[src/rtl/uart_rx_framed.sv]
// UART receiver with configurable data width, optional odd/even parity and
// 1 or 2 stop bits. Reports parity and framing errors with each word.
module uart_rx_framed #(
  parameter int unsigned CLOCKS_PER_BIT = 87,
  parameter int unsigned DATA_BITS      = 8,
  parameter int unsigned PARITY_MODE    = 0,
  parameter int unsigned STOP_BITS      = 1
) (
  input  logic                 clock,
  input  logic                 reset,
  input  logic                 incoming_bit,
  output logic                 has_data,
  output logic [DATA_BITS-1:0] data_received,
  output logic                 parity_error,
  output logic                 framing_error
);

  localparam int unsigned CNT_W = $clog2(CLOCKS_PER_BIT);
  localparam int unsigned IDX_W = $clog2(DATA_BITS);

  localparam logic [CNT_W-1:0] CNT_MID   = CNT_W'((CLOCKS_PER_BIT - 1) / 2);
  localparam logic [CNT_W-1:0] CNT_LAST  = CNT_W'(CLOCKS_PER_BIT - 1);
  localparam logic [IDX_W-1:0] IDX_LAST  = IDX_W'(DATA_BITS - 1);
  localparam logic [IDX_W-1:0] STOP_LAST = IDX_W'(STOP_BITS - 1);

  typedef enum logic [2:0] {
    S_IDLE,
    S_START,
    S_DATA,
    S_PARITY,
    S_STOP,
    S_CLEANUP,
    S_LINE_WAIT
  } state_t;

  state_t               state_q, state_d;
  logic                 sync_meta, sync_q;
  logic [CNT_W-1:0]     cnt_q, cnt_d;
  logic [IDX_W-1:0]     idx_q, idx_d;
  logic [DATA_BITS-1:0] shift_q, shift_d;
  logic                 par_err_q, par_err_d;
  logic                 frm_q, frm_d;
  logic                 has_data_d;
  logic [DATA_BITS-1:0] data_d;
  logic                 perr_d, ferr_d;
  logic                 bit_done;
  logic                 parity_xor;

  // Two-flop synchroniser; idle-high so reset does not look like a start bit
  always_ff @(posedge clock) begin
    if (reset) begin
      sync_meta <= 1'b1;
      sync_q    <= 1'b1;
    end else begin
      sync_meta <= incoming_bit;
      sync_q    <= sync_meta;
    end
  end

  // State, frame and output registers
  always_ff @(posedge clock) begin
    if (reset) begin
      state_q       <= S_IDLE;
      cnt_q         <= '0;
      idx_q         <= '0;
      shift_q       <= '0;
      par_err_q     <= 1'b0;
      frm_q         <= 1'b0;
      has_data      <= 1'b0;
      data_received <= '0;
      parity_error  <= 1'b0;
      framing_error <= 1'b0;
    end else begin
      state_q       <= state_d;
      cnt_q         <= cnt_d;
      idx_q         <= idx_d;
      shift_q       <= shift_d;
      par_err_q     <= par_err_d;
      frm_q         <= frm_d;
      has_data      <= has_data_d;
      data_received <= data_d;
      parity_error  <= perr_d;
      framing_error <= ferr_d;
    end
  end

  assign bit_done   = (cnt_q == CNT_LAST);
  assign parity_xor = (^shift_q) ^ sync_q;

  // Next-state, bit counting and sampling; results publish on the final stop
  // sample so has_data is high for the single CLEANUP cycle
  always_comb begin
    state_d    = state_q;
    cnt_d      = cnt_q;
    idx_d      = idx_q;
    shift_d    = shift_q;
    par_err_d  = par_err_q;
    frm_d      = frm_q;
    has_data_d = 1'b0;
    data_d     = data_received;
    perr_d     = parity_error;
    ferr_d     = framing_error;

    unique case (state_q)
      S_IDLE: begin
        cnt_d = '0;
        idx_d = '0;
        if (!sync_q) begin
          state_d   = S_START;
          shift_d   = '0;
          par_err_d = 1'b0;
          frm_d     = 1'b0;
        end
      end

      S_START: begin
        if (cnt_q == CNT_MID) begin
          cnt_d   = '0;
          state_d = sync_q ? S_IDLE : S_DATA;
        end else begin
          cnt_d = cnt_q + CNT_W'(1);
        end
      end

      S_DATA: begin
        if (bit_done) begin
          cnt_d          = '0;
          shift_d[idx_q] = sync_q;
          if (idx_q == IDX_LAST) begin
            idx_d   = '0;
            state_d = (PARITY_MODE != 0) ? S_PARITY : S_STOP;
          end else begin
            idx_d = idx_q + IDX_W'(1);
          end
        end else begin
          cnt_d = cnt_q + CNT_W'(1);
        end
      end

      S_PARITY: begin
        if (bit_done) begin
          cnt_d     = '0;
          state_d   = S_STOP;
          par_err_d = (PARITY_MODE == 1) ? ~parity_xor : parity_xor;
        end else begin
          cnt_d = cnt_q + CNT_W'(1);
        end
      end

      S_STOP: begin
        if (bit_done) begin
          cnt_d = '0;
          frm_d = frm_q | ~sync_q;
          if (idx_q == STOP_LAST) begin
            idx_d      = '0;
            state_d    = S_CLEANUP;
            has_data_d = 1'b1;
            data_d     = shift_q;
            perr_d     = par_err_q;
            ferr_d     = frm_q | ~sync_q;
          end else begin
            idx_d = idx_q + IDX_W'(1);
          end
        end else begin
          cnt_d = cnt_q + CNT_W'(1);
        end
      end

      S_CLEANUP: begin
        cnt_d   = '0;
        state_d = frm_q ? S_LINE_WAIT : S_IDLE;
      end

      S_LINE_WAIT: begin
        cnt_d = '0;
        if (sync_q) state_d = S_IDLE;
      end

      default: begin
        state_d = S_IDLE;
        cnt_d   = '0;
        idx_d   = '0;
      end
    endcase
  end

endmodule

[config.mk]
export PLATFORM = ihp-sg13g2
export DESIGN_NAME = uart_rx_framed
export DESIGN_NICKNAME = d
export VERILOG_FILES = /design/src/rtl/uart_rx_framed.sv
export SDC_FILE = /design/constraint.sdc
export NUM_CORES = 1
export LEC_CHECK = 0
export BUFFER_PORTS_ARGS = -buffer_cell sg13g2_buf_1
export CORE_ASPECT_RATIO = 2
export CORE_MARGIN = 20
export CORE_UTILIZATION = 30
export CTS_CLUSTER_DIAMETER = 80
export CTS_CLUSTER_SIZE = 6
export DETAILED_ROUTE_END_ITERATION = 12
export GPL_ROUTABILITY_DRIVEN = 0
export SYNTH_ARGS = -nofsm -noshare
export SYNTH_HDL_FRONTEND = slang
export SYNTH_SLANG_ARGS = --single-unit
[constraint.sdc]
create_clock -name clock -period 1.2 [get_ports clock]
set_input_delay 0.24 -clock clock [delete_from_list [all_inputs] [get_ports clock]]
set_output_delay 0.24 -clock clock [all_outputs]
set_load 0.01 [all_outputs]
==> results of run 1 <==
-- routing by layer --
layer,wire (um),vias to the layer above,global-route usage [%]
Metal3,2170,46,4.71
Metal1,-,998,-
Metal2,4290,802,12.8
Metal4,289,0,0.261
Metal5,0,-,0
-- cell families after synthesis --
kind of cell,count (synthesis)
xor+xnor,14
compound gates,42
other cells,1
buf+inv,24
simple gates,127
mux,4
flops,36
-- layout by cell type (no fill, tap or decap), types with 10 or more instances in the layout --
cell	synthesis	routed
buf_8	1	14
nor3_2	3	11
nand3_1	12	12
buf_2	5	10
dfrbpq_1	36	35
a21oi_1	20	19
nand2_1	38	38
buf_1	8	34
xnor2_1	11	11
nor3_1	19	11
o21ai_1	14	14
inv_1	8	12
nor2_1	18	17
tiehi	1	36
-- cell type report --
type	instances	area share, %
inverter	8	0.932
timing repair buffer	51	10.4
tie	36	5.59
clock inverter	4	0.466
sequential	36	37.8
multi-input combinational	187	40.3
clock buffer	9	4.54
-- power groups by stage --
| stage | Clock (W) | Sequential, W | Combinational [W] |
|---|---|---|---|
| 2_1_floorplan | 0 | 0.00164 | 0.0000726 |
| 3_3_place_gp | 0 | 0.00164 | 0.0000970 |
| 3_5_place_dp | 0 | 0.00165 | 0.0000964 |
| 4_1_cts | 0.000914 | 0.00163 | 0.0000969 |
| 5_1_grt | 0.000966 | 0.00163 | 0.000122 |
| 6_report | 0.000892 | 0.00163 | 0.000110 |
-- metrics by stage --
step	TNS (ps)	total power, W
6_report	0	0.00263
3_5_place_dp	0	0.00174
3_3_place_gp	0	0.00174
2_1_floorplan	0	0.00172
5_1_grt	-178	0.00272
4_1_cts	0	0.00264
-- what timing repair did --
| action | CTS | global route |
|---|---|---|
| hold endpoints to repair | 0 | 0 |
| setup buffers | 0 | 7 |
| gates resized for setup | 0 | 22 |
| setup endpoints to repair | 0 | 24 |
-- worst max path at each step --
stage	start	endpoint	slack, ps	cells after the start
floorplan	cnt_q[2]	state_q[1]	60	6
global placement	cnt_q[0]	state_q[2]	30	6
detailed placement	cnt_q[5]	par_err_q	20	6
CTS	cnt_q[5]	par_err_q	8	6
global route	cnt_q[0]	state_q[2]	-50	6
finish	cnt_q[5]	par_err_q	20	6
-- registers in the layout, indices dropped and copies added (netlist names) --
name / flops
parity_error: 1
cnt_q: 7
frm_q: 1
sync_meta: 1
par_err_q: 1
framing_error: 1
state_q: 3
has_data: 1
shift_q: 8
sync_q: 1
idx_q: 3
data_received: 8
-- worst max-delay path, delay by kind of cell (launching register included) --
family	cells	cell delay, ps
simple gates	4	630
mux	1	130
buf+inv	1	130
flops	1	180
==> metrics, run 1 <==
Clock Skews 3.35 ps; CTS max path bufs 2; Worst Reg-to-Reg Cells 6; startpoint types flip-flop; reg2reg end par_err_q; post-synthesis sequential area ratio 46.6%; total grt overflow 0; Core Area 12300 um^2; Synth Cell Area 3790 um^2; Yosys reg bits 36; top_reg_cell synth dfrbpq_1; maximum fanout along the worst path 5; DR WL/cell 20.4 um; TAP cells 0; Starting Density 30.9%; design area 4670 um^2; CP arrival 1240 ps; critical path type flip-flop to flip-flop; # clock sinks 36; via/cell ratio 5.58; largest family of logic cells by synthesized area simple AND/OR/NAND/NOR gates; Hold Slack 237 ps; Compound-Gate Fraction of Synth Area between 10% and 20%; syn avg cell area 15.3 um^2; post-synth cell types 32; Core Util, Final a little under two fifths; worst path required time 1260 ps; Synth top area share approximately 47%; Final Setup Violations 0; I/O pins 14; pwr/cell area 564 nW/um^2; final cell count without fillers 331; first-pass GRT wire length 10800 um; worst-path cell chain nand2b_2 > or4_1 > buf_2 > or4_1 > mux2_1 > nand2_1; status complete, no violations; Rows between 40 and 50; Die ar. 23800 um^2; hold endpoint sync_meta; Die Y slightly below 200 um; peak supply drop 0.00289 V; Via Count 1846; leading area contributor after synthesis dfrbpq_1; Worst Slack Setup Final 18.4 ps; Max-cap violations 0; H-tree depth 3; clock group share of total power 33.9%; Layout area overhead 23.4%; cells after synthesis 248; TritonCTS clock tree done; n_diodes 0; Commonest cells post-synth nand2_1 (38), dfrbpq_1 (36), a21oi_1 (20); fin crit period 1180 ps; HP Start incoming_bit; fin crit share 98.5%; initial drt markers 58; RSZ-0062 raised after global routing yes; max-fanout violation count 0; part of the power in registers between 60% and 70%; sw power a little over 0.0004 W; Routed Antenna Nets 0; detailed placer's ending HPWL ~5400 um; post-synthesis simple-gate area fraction 30.0%; post-synthesis mux area share 1.92%; placed cell area between 4000 and 5000 um^2; Placed Cells 311; DRT Wirelength around 6700 um; post-synthesis xor/xnor area fraction about 5.4%; FF-to-FF setup slack between 15 and 20 ps; clk root buf buf_8; R2R Path Start cnt_q[5]; largest cells by area after synthesis dfrbpq_1 (47%), nand2_1 (7.3%), a21oi_1 (4.8%); Crit-path slowest cell or4_1; f_max 0.846 GHz; final slew viol count 0; fillers 818; Yosys warning count 1; Pleak a little under 500 nW; clock slew at reported path FFs 30 ps; FF+latch area 1770 um^2; Final Hold Fails 0; vias in the first global route 1791; PortBufs 13; Rel. slew slack 90.5%; most instantiated library cell after synthesis nand2_1; share of cells above drive strength 1 14.2%; Slew @ Worst Pin 239 ps; initial antenna violation count 0; worst skew pair latency 170 ps; number of hold buffers added after CTS 0; 1st-pass router iterations 4; multi-input logic area 1890 um^2; Int Power 0.00223 W; CP most frequent cell or4_1; pin count of the biggest net entering global routing 9; Die Wd between 100 and 150 um; Layout Nets 332; total track usage 4.18%; Post-Place Setup Slack 16.6 ps; Sw Share 15.4%; CP endpoint kind flip-flop; Hold Path Stages 2; max incr delay on CP 260 ps; # DRC 0; Gate power share 4.2%; hold crit path type input pin to flip-flop; clock buffer count from CTS 9
(Power assumes the default switching activity.)
==> run 2, diff against run 1 <==
--- a/config.mk
+++ b/config.mk
@@ -5,14 +5,15 @@
 export SDC_FILE = /design/constraint.sdc
 export NUM_CORES = 1
 export LEC_CHECK = 0
-export BUFFER_PORTS_ARGS = -buffer_cell sg13g2_buf_1
 export CORE_ASPECT_RATIO = 2
 export CORE_MARGIN = 20
 export CORE_UTILIZATION = 30
 export CTS_CLUSTER_DIAMETER = 80
 export CTS_CLUSTER_SIZE = 6
 export DETAILED_ROUTE_END_ITERATION = 12
+export DONT_BUFFER_PORTS = 1
 export GPL_ROUTABILITY_DRIVEN = 0
+export HOLD_SLACK_MARGIN = 0.03
 export SYNTH_ARGS = -nofsm -noshare
 export SYNTH_HDL_FRONTEND = slang
 export SYNTH_SLANG_ARGS = --single-unit
==> run 2 against run 1 <==
Against the previous run: die area unchanged; worst hold slack worse by 110 ps; non-clock buffer count down 21; sequential power about the same; combinational power down 22%; cell area down 5.9%; critical endpoint unchanged.
==> metrics, run 2 (synthesis results as in run 1) <==
status complete, no violations; vias in the first global route 1743 (-2.7%); Core Util, Final 35.8% (-2.3 points); Worst Reg-to-Reg Cells 6 (unchanged); n_diodes 0 (unchanged); CP arrival 1230 ps (about the same); reg2reg end par_err_q; maximum fanout along the worst path 5 (unchanged); CP endpoint kind flip-flop; R2R Path Start cnt_q[0]; via/cell ratio 5.94 (+6.5%); initial drt markers 109 (+88%); Hold Path Stages 1 (-1); Die Wd 119 um (unchanged); design area 4400 um^2 (-5.9%); fin crit share 97.7% (-0.76 points); worst skew pair latency 170 ps (about the same); fillers 826 (+0.98%); Final Power 0.00262 W (-0.57%); clock slew at reported path FFs 30 ps (about the same); H-tree depth 3 (unchanged); Rel. slew slack 90.7% (+0.27 points); first-pass GRT wire length 11000 um (+1.7%); WL Metal2 4300 um (+0.21%); hold endpoint data_received[4]; highest-count cells in the layout ignoring fill and taps nand2_1 (38), tiehi (36), dfrbpq_1 (35); initial antenna violation count 0 (unchanged); clk root buf buf_8; final cell count without fillers 310 (-6.3%); Clock Skews 5.12 ps (+1.77 ps); HP Start reset; # DRC 0 (unchanged); Die Y 199 um (unchanged); startpoint types flip-flop; routed wl Metal3 2240 um (+3.3%); Via Count 1841 (-0.27%); f_max 0.853 GHz (+0.78%); max-fanout violation count 0 (unchanged); Core Area 12300 um^2 (unchanged); RSZ-0062 raised after global routing yes; pin count of the biggest net entering global routing 32 (+23); detailed placer's ending HPWL 5270 um (-2.2%); share of cells above drive strength 1 9.68% (-4.5 points); critical path type flip-flop to flip-flop; total track usage 4.30% (+0.12 points); Rows 41 (unchanged); CTS max path bufs 2 (unchanged); number of hold buffers added after CTS 0 (unchanged); final slew viol count 0 (unchanged); Pleak 502 nW (+2.7%); multi-input logic area 1830 um^2 (-2.8%); Layout area overhead 16.0%; Largest regs data_received: 8 flops, shift_q: 8 flops, cnt_q: 7 flops; pwr/cell area 596 nW/um^2 (+5.7%); PortBufs 0 (-13); I/O pins 14 (unchanged); Starting Density 30.9% (unchanged); worst path required time 1260 ps (about the same); FF+latch area 1770 um^2 (unchanged); clock buffer count from CTS 9 (unchanged); Final Hold Fails 0 (unchanged); Final Setup Violations 0 (unchanged); fin crit period 1170 ps (-9.18 ps); commonest non-fill, non-tap cell in the layout nand2_1; DR WL/cell 22.1 um (+8.4%); peak supply drop 0.00243 V (-16%); Routed Antenna Nets 0 (unchanged); Metal4 routed WL 312 um (+8.0%); # clock sinks 36 (unchanged); placed cell area 4110 um^2 (-3.4%); hold crit path type input pin to flip-flop; Max-cap violations 0 (unchanged); Layout Nets 311 (-6.3%); Die ar. 23800 um^2 (unchanged); 1st-pass router iterations 4 (unchanged); TAP cells 0 (unchanged); total grt overflow 0 (unchanged); Slew @ Worst Pin 232 ps (-6.84 ps); Placed Cells 293 (-5.8%); DRT Wirelength 6850 um (+1.5%); FF-to-FF setup slack 30 ps (about the same); TritonCTS clock tree done; Top Metal Used Metal4
==> run 2: changes by cell type in the layout (fill, tap and decap cells not counted) <==
cell,before,now
a21oi_1,19,20
nor2_1,17,18
buf_1,34,21
buf_8,14,10
nor3_2,11,5
nor2_2,1,0
buf_2,10,6
and3_2,1,0
a21oi_2,2,1
and3_1,1,2
nor3_1,11,17
==> run 2: layout make-up <==
type,count,share of cell area (%)
clock buffers,9,4.83
clock inverters,4,0.495
tie cells,36,5.94
multi-input cells,187,41.7
inverters,8,0.991
repair buffers,30,5.90
flip-flops and latches,36,40.2
==> run 2: worst max-delay path by stage <==
stage / cells after the start / endpoint / slack, ps / startpoint
final: 6 / par_err_q / 30 / cnt_q[0]
after global routing: 5 / state_q[1] / -10 / cnt_q[0]
after CTS: 6 / data_received[2] / 20 / cnt_q[5]
after detailed placement: 5 / state_q[1] / 30 / cnt_q[5]
after global placement: 5 / state_q[1] / 50 / cnt_q[5]
after floorplan: 6 / state_q[1] / 60 / cnt_q[2]
==> run 2: stage by stage <==
step                setup WS [ps]  hold slack [ps]  TNS [ps]
CTS                          18.4              124         0
floorplan                    63.7              266         0
detailed placement           31.5              271         0
global route                -12.7              108     -25.9
global placement             51.1              269         0
finish                       27.6              122         0
==> run 2: power by group <==
group | total (W) | internal (W) | switching (W)
combinational | 0.0000855 | 0.0000294 | 0.0000561
sequential | 0.00163 | 0.00163 | 0.00000363
clock | 0.000902 | 0.000560 | 0.000342
total | 0.00262 | 0.00222 | 0.000402
==> run 2: critical path: stages (launching register included) <==
cell and delay (ps):
dfrbpq_2 180, nand2b_2 120, or4_1 260, buf_1 130, or4_1 210, mux2_1 120, nand2_1 40
==> run 2: metal layers <==
| metal | vias up | GRT usage (%) |
|---|---|---|
| Metal5 | - | 0 |
| Metal4 | 0 | 0 |
| Metal3 | 56 | 4.80 |
| Metal2 | 826 | 13.5 |
| Metal1 | 959 | - |
==> run 2: repair_timing <==
item	in CTS	in global routing
setup buffers	0	4
setup endpoints to repair	0	19
resized for setup	0	7
==> run 3, diff against run 2 <==
--- a/config.mk
+++ b/config.mk
@@ -5,6 +5,7 @@
 export SDC_FILE = /design/constraint.sdc
 export NUM_CORES = 1
 export LEC_CHECK = 0
+export ABC_AREA = 1
 export CORE_ASPECT_RATIO = 2
 export CORE_MARGIN = 20
 export CORE_UTILIZATION = 30
==> run 3 against run 2 <==
Against the previous run: power increased by 24%; cell area decreased by 2.2%; worst hold slack improved by 0.58 ps; synthesized cell count increased by 1.6%; routed wire length decreased by 11%; critical path type unchanged; count of clock-buffer cells in the layout unchanged; synthesized area decreased by 3.9%; utilization increased by 0.97 points; largest cell class is now flip-flops and latches.
==> metrics, run 3 <==
startpoint types flip-flop; total track usage 3.90% (-0.40 points); Die ar. 23100 um^2 (-2.8%); Max-cap violations 0 (unchanged); clk root buf buf_8; Via Count 1684 (-8.5%); Crit-path slowest cell dfrbpq_1; Largest regs data_received: 8 flops, shift_q: 8 flops, cnt_q: 7 flops; most instantiated library cell after synthesis nand2_1; 1st-pass router iterations 4 (unchanged); cells after synthesis 252 (+1.6%); Rel. slew slack 91.5% (+0.75 points); DRT Wirelength 6070 um (-11%); Rows 40 (-2.4%); share of cells above drive strength 1 14.6% (+4.9 points); H-tree depth 3 (unchanged); Commonest cells post-synth nand2_1 (43), dfrbpq_1 (36), nor2_1 (30); total grt overflow 0 (unchanged); Metal4 routed WL 267 um (-14%); Layout Nets 317 (+1.9%); initial antenna violation count 0 (unchanged); leading area contributor after synthesis dfrbpq_1; post-synthesis sequential area ratio 48.4% (+1.9 points); Yosys reg bits 36 (unchanged); Synth Cell Area 3640 um^2 (-3.9%); detailed placer's ending HPWL 4690 um (-11%); Final Hold Fails 0 (unchanged); via/cell ratio 5.33 (-10%); routed wl Metal3 1890 um (-16%); CP bufs+invs 4 (+3); top_reg_cell synth dfrbpq_1; placed cell area 3960 um^2 (-3.7%); DR WL/cell 19.2 um (-13%); Yosys warning count 1 (unchanged); largest cells by area after synthesis dfrbpq_1 (48%), nand2_1 (8.6%), a21oi_1 (6.7%); vias in the first global route 1590 (-8.8%); Placed Cells 298 (+1.7%); fin crit period 1130 ps (-44.3 ps); worst skew pair latency 170 ps (about the same); Layout area overhead 18.0%; peak supply drop 0.00590 V (+140%); syn avg cell area 14.5 um^2 (-5.4%); highest-count cells in the layout ignoring fill and taps nand2_1 (40), tiehi (36), dfrbpq_1 (35); Setup TNS 0 ps (unchanged); Die Wd 118 um (-1.3%); Final Power 0.00324 W (+24%); post-synth cell types 28 (-13%); hold crit path type input pin to flip-flop; Die Y 196 um (-1.6%); n_diodes 0 (unchanged); CTS max path bufs 2 (unchanged); TritonCTS clock tree done; Pleak 473 nW (-5.8%); fin crit share 94.0% (-3.7 points); WL Metal2 3920 um (-8.9%); PortBufs 0 (unchanged); clock buffer count from CTS 9 (unchanged); # clock sinks 36 (unchanged); Clock Skews 1.39 ps (-3.74 ps); first-pass GRT wire length 9820 um (-11%); CP endpoint kind flip-flop; design area 4300 um^2 (-2.2%); clock slew at reported path FFs 30 ps (about the same); initial drt markers 85 (-22%); max-fanout violation count 0 (unchanged); Final Setup Violations 0 (unchanged); CP arrival 1180 ps (-50 ps); Starting Density 31.2% (+0.30 points); CP most frequent cell buf_1; pin count of the biggest net entering global routing 18 (-44%); final slew viol count 0 (unchanged); status complete, no violations; f_max 0.886 GHz (+3.9%); max incr delay on CP 200 ps (-60 ps); # DRC 0 (unchanged); commonest non-fill, non-tap cell in the layout nand2_1; CP top delay family simple AND/OR/NAND/NOR gates; Core Area 11700 um^2 (-4.8%); number of hold buffers added after CTS 0 (unchanged); TAP cells 0 (unchanged); Synth top area share 48.4% (+1.9 points); fillers 779 (-5.7%); worst path required time 1250 ps (about the same); worst-path cell chain inv_2 > nor4_2 > nand2_2 > buf_1 > buf_1 > nor3_2 > buf_8 > nand2_1 > a21oi_1; Routed Antenna Nets 0 (unchanged); pwr/cell area 754 nW/um^2 (+27%); RSZ-0062 raised after global routing yes; I/O pins 14 (unchanged); critical path type flip-flop to flip-flop; final cell count without fillers 316 (+1.9%); Slew @ Worst Pin 213 ps (-18.7 ps); maximum fanout along the worst path 8 (+3)
-- run 3: changes by cell type after synthesis, moves of 5 or more --
| cell | previous run | this run |
|---|---|---|
| inv_1 | 8 | 26 |
| nor2_1 | 18 | 30 |
| nor3_1 | 19 | 10 |
| nand2b_1 | 3 | 11 |
| a21oi_1 | 20 | 27 |
| nand4_1 | 6 | 0 |
| or2_1 | 6 | 0 |
| buf_1 | 8 | 3 |
| nand2_1 | 38 | 43 |
| xnor2_1 | 11 | 6 |
-- run 3: final timing paths --
| check | to | start | cells past startpoint | slack [ps] |
|---|---|---|---|---|
| hold reg to reg | sync_q | sync_meta | 1 | 270 |
| setup reg to reg | shift_q[6] | cnt_q[4] | 9 | 70 |
| hold / removal | state_q[1] | reset | 1 | 120 |
| setup / recovery | shift_q[6] | cnt_q[4] | 9 | 70 |
-- run 3: cells by family after synthesis --
family,Yosys count,share of synthesized area (%)
compound gates,44,11.3
buf+inv,39,7.42
simple gates,123,29.1
other cells,1,0.199
xor+xnor,9,3.59
flops,36,48.4
-- run 3: layout make-up --
cell class | count | area (um^2) | share of cell area (%)
repair buffers | 23 | 203 | 4.73
inverters | 32 | 192 | 4.47
flip-flops and latches | 36 | 1770 | 41.1
tie cells | 36 | 261 | 6.08
clock inverters | 4 | 21.8 | 0.507
multi-input cells | 176 | 1640 | 38.2
clock buffers | 9 | 212 | 4.94
-- run 3: metal layers --
| layer | up-vias | track usage [%] | share of wire (%) |
|---|---|---|---|
| Metal1 | 928 | - | - |
| Metal2 | 714 | 12.2 | 64 |
| Metal3 | 42 | 4.36 | 31 |
| Metal4 | 0 | 0 | 4.4 |
| Metal5 | - | 0 | 0 |
-- run 3: through the flow --
stage / utilization (%) / setup slack (ps) / hold slack [ps]
global placement: 33.9 / 62.4 / 254
floorplan: - / 132 / 253
finish: 36.8 / 71.9 / 123
global route: 36.8 / -27.8 / 118
CTS: 36.0 / 22.5 / 121
detailed placement: 33.9 / 0.767 / 260
-- run 3: repair_timing --
action,CTS,global route
resized for setup,0,12
gates cloned,0,0
pin swaps,1,2
setup buffers,2,3
setup endpoints to repair,1,28
-- run 3: power breakdown --
part	total, W	internal (W)	switching (W)
clock network	0.000904	0.000560	0.000344
registers	0.00176	0.00171	0.0000523
logic	0.000575	0.000206	0.000368
